==> src/rtl/serial_adder.sv <==
//==============================================================================
// Module   : serial_adder
// Brief    : Digit-serial adder. Sums two WIDTH-bit operands plus carry-in,
//            DIGITS bits per clock, through a chain of DIGITS full-adder cells.
//            The carry is held in a register between steps, and a
//            start/busy/done handshake wraps the operation.
//            Optional subtract mode is enabled by the SERIAL_ADDER_SUB_EN macro.
// Revision : 1.0 - initial release
//==============================================================================
`default_nettype none

module serial_adder #(
  parameter int WIDTH  = 8,
  parameter int DIGITS = 1
) (
  input  logic             i_w_clk,
  input  logic             i_w_reset,
  input  logic             i_w_start,
  input  logic [WIDTH-1:0] i_w_a,
  input  logic [WIDTH-1:0] i_w_b,
  input  logic             i_w_cin,
`ifdef SERIAL_ADDER_SUB_EN
  input  logic             i_w_sub,
`endif
  output logic             o_w_busy,
  output logic             o_w_done,
  output logic [WIDTH-1:0] o_w_s,
  output logic             o_w_cout,
  output logic             o_w_ovf
);

  localparam int c_n_steps = WIDTH / DIGITS;
  localparam int c_cnt_w   = (c_n_steps > 1) ? $clog2(c_n_steps) : 1;
  localparam logic [c_cnt_w-1:0] c_last = c_cnt_w'(c_n_steps - 1);

  // Refuse to elaborate a configuration that cannot be split into whole digits.
  generate
    if (WIDTH < 1 || DIGITS < 1 || (WIDTH % DIGITS) != 0) begin : g_bad_cfg
      $error("serial_adder: WIDTH must be a positive multiple of DIGITS");
    end
  endgenerate

  typedef enum logic [1:0] {
    S_IDLE = 2'd0,
    S_RUN  = 2'd1,
    S_DONE = 2'd2
  } state_t;

  state_t             r_state;
  logic [c_cnt_w-1:0] r_cnt;
  logic               r_carry;
  logic [WIDTH-1:0]   r_a;
  logic [WIDTH-1:0]   r_b;
  logic [WIDTH-1:0]   r_s;
  logic               r_cout;
  logic               r_ovf;
  logic               r_busy;
  logic               r_done;

  logic [WIDTH-1:0]   w_b_load;
  logic               w_cin_load;
  logic [DIGITS:0]    w_c;
  logic [DIGITS-1:0]  w_sum;
  logic [WIDTH-1:0]   w_s_next;

  // Subtraction is A + ~B + ~borrow, so the inversion happens once at capture.
`ifdef SERIAL_ADDER_SUB_EN
  assign w_b_load   = i_w_sub ? ~i_w_b : i_w_b;
  assign w_cin_load = i_w_sub ^ i_w_cin;
`else
  assign w_b_load   = i_w_b;
  assign w_cin_load = i_w_cin;
`endif

  // Ripple chain over the current digit; w_c[0] is the carry saved from the previous step.
  assign w_c[0] = r_carry;
  generate
    for (genvar i = 0; i < DIGITS; i++) begin : g_fa
      assign w_sum[i]   = r_a[i] ^ r_b[i] ^ w_c[i];
      assign w_c[i+1]   = (r_a[i] & r_b[i]) | (w_c[i] & (r_a[i] ^ r_b[i]));
    end
  endgenerate

  // New digit enters at the MSB end so that after N steps the result is aligned.
  generate
    if (WIDTH == DIGITS) begin : g_s_full
      assign w_s_next = w_sum;
    end else begin : g_s_shift
      assign w_s_next = {w_sum, r_s[WIDTH-1:DIGITS]};
    end
  endgenerate

  // Control FSM plus datapath registers; all outputs come straight from registers.
  always_ff @(posedge i_w_clk) begin
    if (i_w_reset) begin
      r_state <= S_IDLE;
      r_cnt   <= '0;
      r_carry <= 1'b0;
      r_a     <= '0;
      r_b     <= '0;
      r_s     <= '0;
      r_cout  <= 1'b0;
      r_ovf   <= 1'b0;
      r_busy  <= 1'b0;
      r_done  <= 1'b0;
    end else begin
      case (r_state)
        S_IDLE, S_DONE: begin
          r_done <= 1'b0;
          if (i_w_start) begin
            r_a     <= i_w_a;
            r_b     <= w_b_load;
            r_carry <= w_cin_load;
            r_cnt   <= '0;
            r_busy  <= 1'b1;
            r_state <= S_RUN;
          end else begin
            r_state <= S_IDLE;
          end
        end
        S_RUN: begin
          r_a     <= r_a >> DIGITS;
          r_b     <= r_b >> DIGITS;
          r_s     <= w_s_next;
          r_carry <= w_c[DIGITS];
          r_cnt   <= r_cnt + 1'b1;
          if (r_cnt == c_last) begin
            // The MSB sits in the top cell of the final digit.
            r_cout  <= w_c[DIGITS];
            r_ovf   <= w_c[DIGITS-1] ^ w_c[DIGITS];
            r_busy  <= 1'b0;
            r_done  <= 1'b1;
            r_state <= S_DONE;
          end
        end
        default: begin
          r_busy  <= 1'b0;
          r_done  <= 1'b0;
          r_state <= S_IDLE;
        end
      endcase
    end
  end

  assign o_w_busy = r_busy;
  assign o_w_done = r_done;
  assign o_w_s    = r_s;
  assign o_w_cout = r_cout;
  assign o_w_ovf  = r_ovf;

endmodule

`default_nettype wire

==> config.mk <==
export PLATFORM = asap7
export DESIGN_NAME = serial_adder
export DESIGN_NICKNAME = d
export VERILOG_FILES = /design/src/rtl/serial_adder.sv
export SDC_FILE = /design/constraint.sdc
export NUM_CORES = 1
export LEC_CHECK = 0
export ABC_AREA = 1
export BUFFER_PORTS_ARGS = -buffer_cell BUFx2_ASAP7_75t_R
export CAP_MARGIN = 40
export CORE_UTILIZATION = 59
export CORNER = TC
export CTS_BUF_LIST = BUFx16f_ASAP7_75t_R
export CTS_CLUSTER_DIAMETER = 40
export DETAILED_ROUTE_END_ITERATION = 7
export GPL_TIMING_DRIVEN = 0
export PLACE_DENSITY = 0.84
export SYNTH_ARGS = -nofsm -noshare
export SYNTH_HDL_FRONTEND = slang
export SYNTH_SLANG_ARGS = --single-unit
==> constraint.sdc <==
# times in ps, capacitances in fF
create_clock -name i_w_clk -period 480 [get_ports i_w_clk]
set_clock_uncertainty 15 [all_clocks]
set_input_delay 72 -clock i_w_clk [delete_from_list [all_inputs] [get_ports i_w_clk]]
set_output_delay 72 -clock i_w_clk [all_outputs]
set_load 1 [all_outputs]
== Word-level counts from Yosys, hierarchy flattened ==
Index checks and enable logic that the tools add are counted.

* Register bits: 34
* Input port bits: 20
* Output and inout port bits: 12
* Word-level logic and storage cells: 44

* Add/sub/neg operators: 1
* Equality and inequality tests: 5
* Multiplexer cells: 14
* Bitwise logic cells: 7
* Reductions and logical operators: 7

{| class="wikitable"
|+ Operators with widths
! operator !! number
|-
| one-hot mux 8 bit (2 select lines) || 2
|-
| two-way mux 8 bit || 2
|-
| one-hot mux 3 bit (2 select lines) || 1
|-
| AND reduction 2 bit || 3
|-
| two-way mux 1 bit || 4
|-
| != test 2 bit, second input constant || 2
|-
| one-hot mux 1 bit (2 select lines) || 2
|-
| one-hot mux 2 bit (2 select lines) || 1
|-
| OR reduction 2 bit || 2
|-
| adder 3 x 1 -> 3 bit, second input constant || 1
|-
| equality test 3 bit, second input constant || 1
|-
| two-way mux 3 bit || 1
|-
| bitwise XOR 1 bit || 3
|-
| AND 1 bit || 2
|-
| equality test 2 x 1 -> 1 bit, second input constant || 1
|-
| equality test 2 bit, second input constant || 1
|-
| zero test 2 bit || 1
|-
| two-way mux 2 bit || 1
|-
| nonzero test 2 bit || 1
|-
| inverter 1 bit || 1
|-
| OR 1 bit || 1
|}

== Longest topological paths before layout ==
Gate-level depths: netlist of the first run.

* Depth after elaboration: 4
* Depth in mapped cells: 6
* Gate-level depth less buffers: 5

== Least setup slack after synthesis of the first run ==
No wires, ideal clock.

* Path type: register to register
* From: reg r_state[0]
* To: reg r_cnt[0]
* Arrival: 173.1 ps
* Path slack: 271.6 ps
* Cell stages (with the launch flop): 7
* Buffers on the path: 1
* Period minus slack after synthesis: 208.4 ps
* Path through: DFFHQNx1 NAND2x2 INVx4 NOR2x2 BUFx6f NOR2x1 NOR2x1

* Word-level cells in the longest chain between the ends: 4

{| class="wikitable"
|+ RTL lines
! element !! line !! text
|-
| from (decl) || 49 || <nowiki>state_t r_state;</nowiki>
|-
| from (signal assigned) || 96 || <nowiki>r_state <= S_IDLE;</nowiki>
|-
| from (signal assigned) || 116 || <nowiki>r_state <= S_RUN;</nowiki>
|-
| from (signal assigned) || 118 || <nowiki>r_state <= S_IDLE;</nowiki>
|-
| equality test 2 bit or zero test 2 bit (tied branches) || 107 || <nowiki>case (r_state)</nowiki>
|-
| OR reduction 2 bit || 107 ||
|-
| != test 2 bit (no source line) or nonzero test 2 bit (tied branches) || - ||
|-
| AND reduction 2 bit (no source line) || - ||
|-
| to (signal assigned) || 126 || <nowiki>r_cnt <= r_cnt + 1'b1;</nowiki>
|-
| to (decl) || 50 || <nowiki>logic [c_cnt_w-1:0] r_cnt;</nowiki>
|}

Several ways; a longest one is shown, not always the timed one.
A chain may end at the register's enable or synchronous reset.

== Worst setup path after layout of the first run ==
* From: reg r_s[5], in the netlist o_w_s[5]
* To: out o_w_s[5]

{| class="wikitable"
|+ RTL lines
! element !! line !! text
|-
| from (decl) || 54 || <nowiki>logic [WIDTH-1:0] r_s;</nowiki>
|-
| from (signal assigned) || 124 || <nowiki>r_s <= w_s_next;</nowiki>
|-
| to (decl) || 27 || <nowiki>output logic [WIDTH-1:0] o_w_s,</nowiki>
|}

No word-level cell between the ends.

==> results.sh, run 1 <==
export IMPL_fmax_mhz=4548
export IMPL_htree_levels=2
export IMPL_path_max_fanout=3
export IMPL_top_layer="M5"
export IMPL_outcome="completed"
export IMPL_first_global_vias=1616
export IMPL_clkTransAtPathRegs_ps=9
export IMPL_post_route_min_period_ps=219.9
export IMPL_core_um2=39.23
export IMPL_dr_wl_m3_um=192
export IMPL_setup_viol=0
export IMPL_cts_sinks=34
export IMPL_cts_setup_buffers=0
export IMPL_p_per_area_mw_per_mm2=8210
export IMPL_via_per_inst=5.795
export IMPL_crit_path_start_kind="flop"
export IMPL_synth_top_cells_by_area="DFFHQNx1 (41%), AOI21x1 (16%), AOI22x1 (9.1%)"
export IMPL_r2r_setup_slack_ps=265
export IMPL_p_leak_nw=24.19
export IMPL_vdd_drop_max_mv=3.362
export IMPL_cts_tree="built"
export IMPL_drtIter0Drc=9
export IMPL_root_buffer="BUFx16f"
export IMPL_cts_resized=0
export IMPL_synth_distinct_cells=20
export IMPL_numCtsBuffers=5
export IMPL_die_h_um=8.369
export IMPL_synth_area_um2=23.94
export IMPL_cts_hold_buf=0
export IMPL_yosys_warnings=1
export IMPL_die_x_um=8.369
export IMPL_netlist_area_leader_share=0.4141
export IMPL_hold_ws_ps=39.07
export IMPL_n_fill_cell=206
export IMPL_ys_ff_latch=34
export IMPL_grt_setup_unrepaired="false"
export IMPL_synth_cells=181
export IMPL_ios=32
export IMPL_slowest_stage="DFFHQNx1"
export IMPL_multi_input_area_um2=11.02
export IMPL_num_vias=1530
export IMPL_drc=0
export IMPL_wl_m2_um=140
export IMPL_cp_endpoint="o_w_s[5]"
export IMPL_r2r_end="r_b[6]"
export IMPL_place_ws_ps=242.4
export IMPL_slew_violations=0
export IMPL_drv_cap=0
export IMPL_avgSynthCellArea_um2=0.1323
export IMPL_drt_pass1_iterations=2
export IMPL_initial_core_util=0.6102
export IMPL_detail_route_wl_per_cell_um=1.451
export IMPL_drive_above_1_share=0.2339
export IMPL_crit_path_max_incr_delay_ps=60
export IMPL_required_ps=393
export IMPL_syn_nets=202
export IMPL_regArea_um2=9.914
export IMPL_antenna_cells_inserted=0
export IMPL_fin_area_um2=29.16
export IMPL_hold_viol_final=0
export IMPL_final_cells=264
export IMPL_place_hpwl_um=289.9
export IMPL_worst_setup_path_end_kind="output pin"
export IMPL_synth_adder_area_share=0.008526
export IMPL_crit_start="o_w_s[5]"
export IMPL_setup_slack_ps=260.1
export IMPL_grt_pass1_wl_um=664
export IMPL_synth_compound_area_frac=0.3045
export IMPL_grt_ovfl_total=0
export IMPL_dp_cells=257
export IMPL_dieArea_um2=70.04
export IMPL_grt_max_degree=11
export IMPL_min_period_over_period=0.4580
export IMPL_clockBufferDepth=2
export IMPL_crit_arrival_ps=133
export IMPL_yosysTopAreaCell="DFFHQNx1"
export IMPL_port_buffers=30
export IMPL_clk_latency_ps=39
export IMPL_worst_pin_slew_ps=64.53
export IMPL_placed_area_um2=27.47
export IMPL_hp_start="o_w_s[0]"
export IMPL_syn2layout_area_growth_pct=21.80
export IMPL_rows=23
export IMPL_final_net_count=239
export IMPL_synth_comb_area_leader="compound AO/OA/AOI/OAI gates"
export IMPL_crit_type="reg2out"
export IMPL_drtAntennaViolNets=0
export IMPL_yosysSeqAreaShare=0.4141
export IMPL_drt_total_wl_um=383
export IMPL_yosys_area_share_simple=0.1407
export IMPL_slew_headroom=0.7984
export IMPL_cp_cell_sequence="INVx1, BUFx2"
export IMPL_synth_xor_area_share=0.006699
export IMPL_gp_congestion=0.4733
export IMPL_fin_setup_tns_ps=0
export IMPL_m4_length_um=27
export IMPL_r2r_start="r_state[0]"
export IMPL_reg2reg_depth=6
export IMPL_grtUsageTotal=0.07641
export IMPL_min_path_type="reg2reg"
cell type report:
type / count / area share
buffer: 11 / 0.04300
clock buffer: 5 / 0.05500
clock inverter: 2 / 0.003000
inverter: 39 / 0.06000
multi-input combinational: 97 / 0.3780
sequential: 34 / 0.3400
tap: 46 / 0.04600
timing repair buffer: 30 / 0.07500
logic make-up (layout without fill, tap and decap cells):
kind of cell	after synthesis	count (layout)
compound gates	61	61
buf+inv	50	87
flops	34	34
simple gates	34	34
fa+ha+maj	1	1
xor+xnor	1	1
worst min path at each step:
stage,to,slack [ps],cells after the start
finish,o_w_s[0],39,1
global route,r_a[5],40,3
CTS,r_a[5],40,3
detailed placement,o_w_s[0],40,1
global placement,o_w_s[0],38,1
floorplan,o_w_s[0],36,1
cells in the mapped netlist:
library cell / n
NOR3x1: 1
BUFx2: 4
AO21x1: 11
FAx1: 1
NAND2x2: 2
OAI21x1: 2
BUFx6f: 6
NOR2x2: 1
INVx1: 38
AOI211x1: 1
XOR2x2: 1
NAND3x1: 2
NAND2x1: 23
BUFx3: 1
AOI21x1: 32
DFFHQNx1: 34
AOI22x1: 15
NOR2x1: 4
INVx4: 1
AND3x1: 1
placed cells by master, fill, tap and decap left out, types with 4 or more instances in the layout:
cell type	netlist	routed
BUFx6f	6	6
AOI21x1	32	32
BUFx2	4	34
DFFHQNx1	34	34
NOR2x1	4	4
INVx1	38	40
AOI22x1	15	15
BUFx16f	0	5
AO21x1	11	11
NAND2x1	23	23
sequential cells by signal, summed over array words and instances (netlist names):
signal	count
r_state	2
r_a	8
o_w_s	8
r_carry	1
r_cnt	3
o_w_ovf	1
o_w_done	1
r_b	8
o_w_busy	1
o_w_cout	1
worst max-delay path: cells and delay by family, from the launching register on:
kind | cells | cell delay, ps
buf+inv | 2 | 34
flops | 1 | 60
power by group:
part           switching [mW]  total [mW]  internal [mW]
combinational          0.0223      0.0375         0.0153
clock                  0.0335       0.106         0.0724
sequential            0.00355      0.0959         0.0923
total                  0.0593       0.239          0.180
metal layers:
metal	track usage	vias up
M7	0	-
M6	0	0
M5	0.04320	0
M4	0.03206	24
M3	0.1547	63
M2	0.1463	799
M1	-	644
stage by stage:
stage | utilization | power (mW)
2_1_floorplan | - | 0.1271
3_3_place_gp | 0.7001 | 0.1345
3_5_place_dp | 0.7001 | 0.1354
4_1_cts | 0.7432 | 0.2406
5_1_grt | 0.7432 | 0.2447
6_report | 0.7432 | 0.2394
No activity file was read; power rests on OpenSTA's default activity.
==> run 2, diff against run 1 <==
--- a/config.mk
+++ b/config.mk
@@ -8,13 +8,13 @@
 export ABC_AREA = 1
 export BUFFER_PORTS_ARGS = -buffer_cell BUFx2_ASAP7_75t_R
 export CAP_MARGIN = 40
-export CORE_UTILIZATION = 59
+export CORE_UTILIZATION = 50
 export CORNER = TC
 export CTS_BUF_LIST = BUFx16f_ASAP7_75t_R
 export CTS_CLUSTER_DIAMETER = 40
 export DETAILED_ROUTE_END_ITERATION = 7
 export GPL_TIMING_DRIVEN = 0
-export PLACE_DENSITY = 0.84
+export PLACE_DENSITY = 0.76
 export SYNTH_ARGS = -nofsm -noshare
 export SYNTH_HDL_FRONTEND = slang
 export SYNTH_SLANG_ARGS = --single-unit
==> constraint.sdc (replaced) <==
# times in ps, capacitances in fF
create_clock -name i_w_clk -period 182 [get_ports i_w_clk]
set_clock_uncertainty 15 [all_clocks]
set_input_delay 27.3 -clock i_w_clk [delete_from_list [all_inputs] [get_ports i_w_clk]]
set_output_delay 27.3 -clock i_w_clk [all_outputs]
set_load 1 [all_outputs]
==> results.sh, run 2 (same netlist as run 1, synthesis figures left out) <==
export IMPL_outcome="finished, violations left"
export IMPL_failed_checks="setup timing"
export IMPL_drv_cap=0
export IMPL_drt_total_wl_um=421
export IMPL_final_net_count=263
export IMPL_gp_congestion=0.4862
export IMPL_hold_ws_ps=9.197
export IMPL_hold_viol_final=0
export IMPL_final_common_cell="BUFx2"
export IMPL_multi_input_area_um2=11.33
export IMPL_core_um2=46.29
export IMPL_grt_max_degree=11
export IMPL_clkTransAtPathRegs_ps=10
export IMPL_initial_core_util=0.5172
export IMPL_antenna_cells_inserted=0
export IMPL_path_max_fanout=10
export IMPL_min_period_over_period=1.142
export IMPL_htree_levels=2
export IMPL_fin_util=0.6907
export IMPL_first_global_vias=1736
export IMPL_slew_headroom=0.7924
export IMPL_drive_above_1_share=0.3539
export IMPL_fmax_mhz=4809
export IMPL_drtIter0Drc=6
export IMPL_p_leak_nw=27.59
export IMPL_num_vias=1650
export IMPL_root_buffer="BUFx16f"
export IMPL_setup_slack_ps=-25.93
export IMPL_drtAntennaViolNets=0
export IMPL_setup_viol=33
export IMPL_post_route_min_period_ps=207.9
export IMPL_syn2layout_area_growth_pct=33.56
export IMPL_numCtsBuffers=5
export IMPL_port_buffers=30
export IMPL_vdd_drop_max_mv=6.124
export IMPL_grtUsageTotal=0.07286
export IMPL_cts_tree="built"
export IMPL_regArea_um2=9.929
export IMPL_p_per_area_mw_per_mm2=20690
export IMPL_clockBufferDepth=2
export IMPL_die_x_um=8.919
export IMPL_grt_ovfl_total=0
export IMPL_ios=32
export IMPL_place_ws_ps=-34.87
export IMPL_clk_latency_ps=40
export IMPL_slew_violations=0
export IMPL_via_per_inst=5.631
export IMPL_n_fill_cell=244
export IMPL_m4_length_um=31
export IMPL_min_path_type="in2reg"
export IMPL_grt_setup_unrepaired="true"
export IMPL_crit_type="reg2reg"
export IMPL_dieArea_um2=79.55
export IMPL_crit_arrival_ps=226
export IMPL_wl_m2_um=147
export IMPL_drc=0
export IMPL_die_h_um=8.919
export IMPL_detail_route_wl_per_cell_um=1.437
export IMPL_grt_pass1_wl_um=718
export IMPL_worst_pin_slew_ps=66.43
export IMPL_rows=25
export IMPL_mostFrequentLayoutCells="BUFx2 (52), INVx1 (35), DFFHQNx1 (33)"
export IMPL_cts_sinks=34
export IMPL_worst_setup_path_end_kind="flop"
export IMPL_drt_pass1_iterations=3
export IMPL_dr_wl_m3_um=224
export IMPL_required_ps=200
export IMPL_crit_path_start_kind="flop"
export IMPL_place_hpwl_um=300.2
[run 2: cell types whose count changed in the layout (fill, tap and decap cells not counted), moves of 2 or more]
cell,before,now
INVx2,0,6
BUFx12f,0,2
BUFx2,34,52
NOR2x1,4,2
BUFx3,1,4
NOR2x2,1,3
INVx1,40,35
[run 2: final cells by class]
cell class	count	area share
multi-input cells	97	0.3543
flip-flops and latches	34	0.3105
repair buffers	54	0.1313
inverters	39	0.05609
clock buffers	5	0.05016
plain buffers	11	0.04651
well taps	50	0.04560
clock inverters	3	0.005472
[run 2: final timing paths]
check	from	cells after the start	end	slack, ps
setup / recovery	r_state[0]	5	r_cnt[2]	-26
setup reg to reg	r_state[0]	5	r_cnt[2]	-26
hold / removal	i_w_reset	4	r_cnt[1]	9
hold reg to reg	o_w_s[0]	1	o_w_s[0]	39
[run 2: where the power goes]
group	total (mW)	switching, mW	internal, mW
clock network	0.291	0.0975	0.193
logic	0.117	0.0638	0.0533
registers	0.254	0.0100	0.243
[run 2: layer usage]
| metal | track usage | up-vias | part of all wire |
|---|---|---|---|
| M7 | 0 | - | 0 |
| M6 | 0 | 0 | 0 |
| M5 | 0.03187 | 0 | 0.040 |
| M4 | 0.03515 | 20 | 0.074 |
| M3 | 0.1558 | 59 | 0.53 |
| M2 | 0.1309 | 879 | 0.35 |
| M1 | - | 692 | - |
[run 2: through the flow]
step           power, mW  instances  cell area (um^2)  TNS, ps
6_report          0.6615        293             31.97   -673.9
5_1_grt           0.6781        293             31.97   -812.0
4_1_cts           0.6637        293             31.97   -654.9
3_5_place_dp      0.3608        261             27.94    -1007
3_3_place_gp      0.3592        261             27.94   -982.6
2_1_floorplan     0.3390        181             24.29   -701.9
[run 2: what timing repair did]
| item | 4_1_cts | 5_1_grt |
|---|---|---|
| hold buffers | 17 | 0 |
| gates resized for setup | 6 | 0 |
| pin swaps | 6 | 1 |
| endpoints found under the setup margin | 34 | 33 |
| gates cloned | 1 | 0 |
| endpoints found under the hold margin | 17 | 0 |
| setup buffers | 6 | 0 |
[run 2: critical path, cell delays in order (launching register included)]
cell and delay [ps]:
DFFHQNx1 70, NOR2x2 31, BUFx6f 28, BUFx12f 22, NAND2x2 19, AOI21x1 14
==> run 3, diff against run 2 <==
--- a/config.mk
+++ b/config.mk
@@ -5,16 +5,17 @@
 export SDC_FILE = /design/constraint.sdc
 export NUM_CORES = 1
 export LEC_CHECK = 0
-export ABC_AREA = 1
+export ABC_AREA = 0
 export BUFFER_PORTS_ARGS = -buffer_cell BUFx2_ASAP7_75t_R
 export CAP_MARGIN = 40
 export CORE_UTILIZATION = 50
 export CORNER = TC
 export CTS_BUF_LIST = BUFx16f_ASAP7_75t_R
 export CTS_CLUSTER_DIAMETER = 40
+export CTS_CLUSTER_SIZE = 8
 export DETAILED_ROUTE_END_ITERATION = 7
 export GPL_TIMING_DRIVEN = 0
-export PLACE_DENSITY = 0.76
+export PLACE_DENSITY = 0.77
 export SYNTH_ARGS = -nofsm -noshare
 export SYNTH_HDL_FRONTEND = slang
 export SYNTH_SLANG_ARGS = --single-unit
==> results.sh, run 3 <==
export IMPL_outcome="finished, violations left"
export IMPL_failed_checks="setup timing"
export IMPL_yosys_warnings=1
export IMPL_min_period_over_period=1.240
export IMPL_p_leak_nw=30.11
export IMPL_drt_total_wl_um=441
export IMPL_clk_latency_ps=39
export IMPL_drtAntennaViolNets=0
export IMPL_place_hpwl_um=298.4
export IMPL_synth_area_um2=22.00
export IMPL_setup_slack_ps=-43.75
export IMPL_detail_route_wl_per_cell_um=1.581
export IMPL_fmax_mhz=4430
export IMPL_grt_max_degree=11
export IMPL_drtIter0Drc=37
export IMPL_crit_path_max_incr_delay_ps=70
export IMPL_crit_type="reg2reg"
export IMPL_htree_levels=2
export IMPL_cts_sinks=34
export IMPL_required_ps=193
export IMPL_crit_path_start_kind="flop"
export IMPL_ios=32
export IMPL_die_x_um=8.633
export IMPL_post_route_min_period_ps=225.8
export IMPL_cp_cell_sequence="AND2x4, AOI21x1, BUFx6f, AO32x1, AND2x2"
export IMPL_crit_arrival_ps=237
export IMPL_gp_congestion=0.4814
export IMPL_synth_distinct_cells=22
export IMPL_vdd_drop_max_mv=6.277
export IMPL_via_per_inst=6.258
export IMPL_crit_start="r_state[0]"
export IMPL_synth_main_ff_cell="DFFHQNx1"
export IMPL_worst_pin_slew_ps=57.89
export IMPL_dp_cells=252
export IMPL_fin_util=0.6995
export IMPL_min_path_type="in2reg"
export IMPL_final_net_count=252
export IMPL_root_buffer="BUFx16f"
export IMPL_worst_setup_path_end_kind="flop"
export IMPL_yosysSeqAreaShare=0.4506
export IMPL_synth_top_cells_by_area="DFFHQNx1 (45%), AO32x1 (9.0%), OA21x2 (8.8%)"
export IMPL_hold_viol_final=0
export IMPL_port_buffers=31
export IMPL_antenna_cells_inserted=0
export IMPL_drv_cap=0
export IMPL_num_vias=1746
export IMPL_r2r_start="r_state[0]"
export IMPL_slew_violations=0
export IMPL_numCtsBuffers=5
export IMPL_mostFrequentLayoutCells="BUFx2 (38), INVx1 (34), DFFHQNx1 (34)"
export IMPL_grtUsageTotal=0.07780
export IMPL_avgSynthCellArea_um2=0.1272
export IMPL_initial_core_util=0.5154
export IMPL_final_cells=279
export IMPL_p_total_mw=0.6329
export IMPL_ys_ff_latch=34
export IMPL_rows=24
export IMPL_setup_viol=33
export IMPL_syn2layout_area_growth_pct=35.72
export IMPL_clockBufferDepth=2
export IMPL_async_reset_ff_frac=0
export IMPL_final_common_cell="BUFx2"
export IMPL_critPathTopFamily="flip-flops"
export IMPL_crit_buf_inv=1
export IMPL_yosys_top_cells_count="DFFHQNx1 (34), INVx1 (33), AND2x2 (20)"
export IMPL_netlist_area_leader_share=0.4506
export IMPL_first_global_vias=1714
export IMPL_path_max_fanout=10
export IMPL_synth_cells=173
export IMPL_p_per_area_mw_per_mm2=21190
export IMPL_slowest_stage="DFFHQNx1"
export IMPL_clkTransAtPathRegs_ps=10
export IMPL_syn_nets=194
export IMPL_die_h_um=8.633
export IMPL_synth_most_common_cell="DFFHQNx1"
export IMPL_cts_tree="built"
export IMPL_hp_start="i_w_reset"
export IMPL_yosysTopAreaCell="DFFHQNx1"
export IMPL_drc=0
export IMPL_drive_above_1_share=0.5325
export IMPL_drt_pass1_iterations=4
export IMPL_grt_setup_unrepaired="true"
export IMPL_core_um2=42.69
export IMPL_grt_pass1_wl_um=745
export IMPL_dieArea_um2=74.53
export IMPL_slew_headroom=0.8191
export IMPL_grt_ovfl_total=0
==> run 3: cell count changes in the layout (fill, tap and decap cells not counted), sizes merged, moves of 6 or more <==
cell   change
OA211     +11
OA21      +19
NAND2     -20
AOI22     -15
INV        -6
AOI21     -31
AO32      +17
AND2      +20
==> run 3: repair_timing <==
item / CTS / global route
setup endpoints to repair: 34 / 34
gates resized for setup: 8 / 2
setup buffers: 16 / 0
gates cloned: 3 / 0
pin swaps: 5 / 2
endpoints found under the hold margin: 2 / 0
hold buffers: 1 / 0
==> run 3: cell families after synthesis <==
group           share of synthesized area
compound gates                     0.2922
buf+inv                            0.1087
flops                              0.4506
simple gates                       0.1319
xor+xnor                         0.007290
fa+ha+maj                        0.009278
==> run 3: report_power, final <==
| part | leakage, nW | switching, mW | total [mW] | internal [mW] |
|---|---|---|---|---|
| Combinational | 19.9 | 0.0451 | 0.104 | 0.0588 |
| Sequential | 7.60 | 0.00528 | 0.249 | 0.244 |
| Clock | 2.61 | 0.0891 | 0.280 | 0.191 |
| Total | 30.1 | 0.139 | 0.633 | 0.493 |
==> run 3: layout make-up <==
type	count	area (um^2)
plain buffers	11	1.371
clock buffers	5	1.604
clock inverters	2	0.08748
fillers	210	12.83
inverters	34	1.531
multi-input cells	95	9.958
flip-flops and latches	34	9.914
well taps	48	1.400
repair buffers	50	3.995
==> run 3: final timing paths <==
kind              slack, ps        to  cells past startpoint
hold / removal            4  o_w_done                      3
setup reg to reg        -44    r_b[7]                      5
hold reg to reg          45  o_w_done                      1
setup / recovery        -44    r_b[7]                      5
==> run 3: per-layer routing <==
metal / vias up / routed length (um) / part of all wire / GRT usage
M7: - / 0 / 0 / 0
M6: 0 / 0 / 0 / 0
M5: 0 / 16 / 0.036 / 0.02794
M4: 17 / 46 / 0.10 / 0.03484
M3: 126 / 215 / 0.49 / 0.1590
M2: 904 / 162 / 0.37 / 0.1565
M1: 699 / - / - / -
==> run 3: per-stage QoR <==
step	hold slack [ps]	worst slack (ps)	instance area [um^2]	setup TNS, ps
6_report	4.147	-43.75	29.86	-1102
4_1_cts	3.573	-36.82	29.71	-894.2
2_1_floorplan	7.800	-39.91	22.26	-927.6
3_3_place_gp	29.13	-53.58	25.92	-1351
5_1_grt	4.451	-46.23	29.86	-1194
3_5_place_dp	29.73	-54.93	25.92	-1400
==> run 3: tightest hold or removal path: stages <==
cell and delay, ps:
BUFx2 13, BUFx2 19, AOI211x1 10
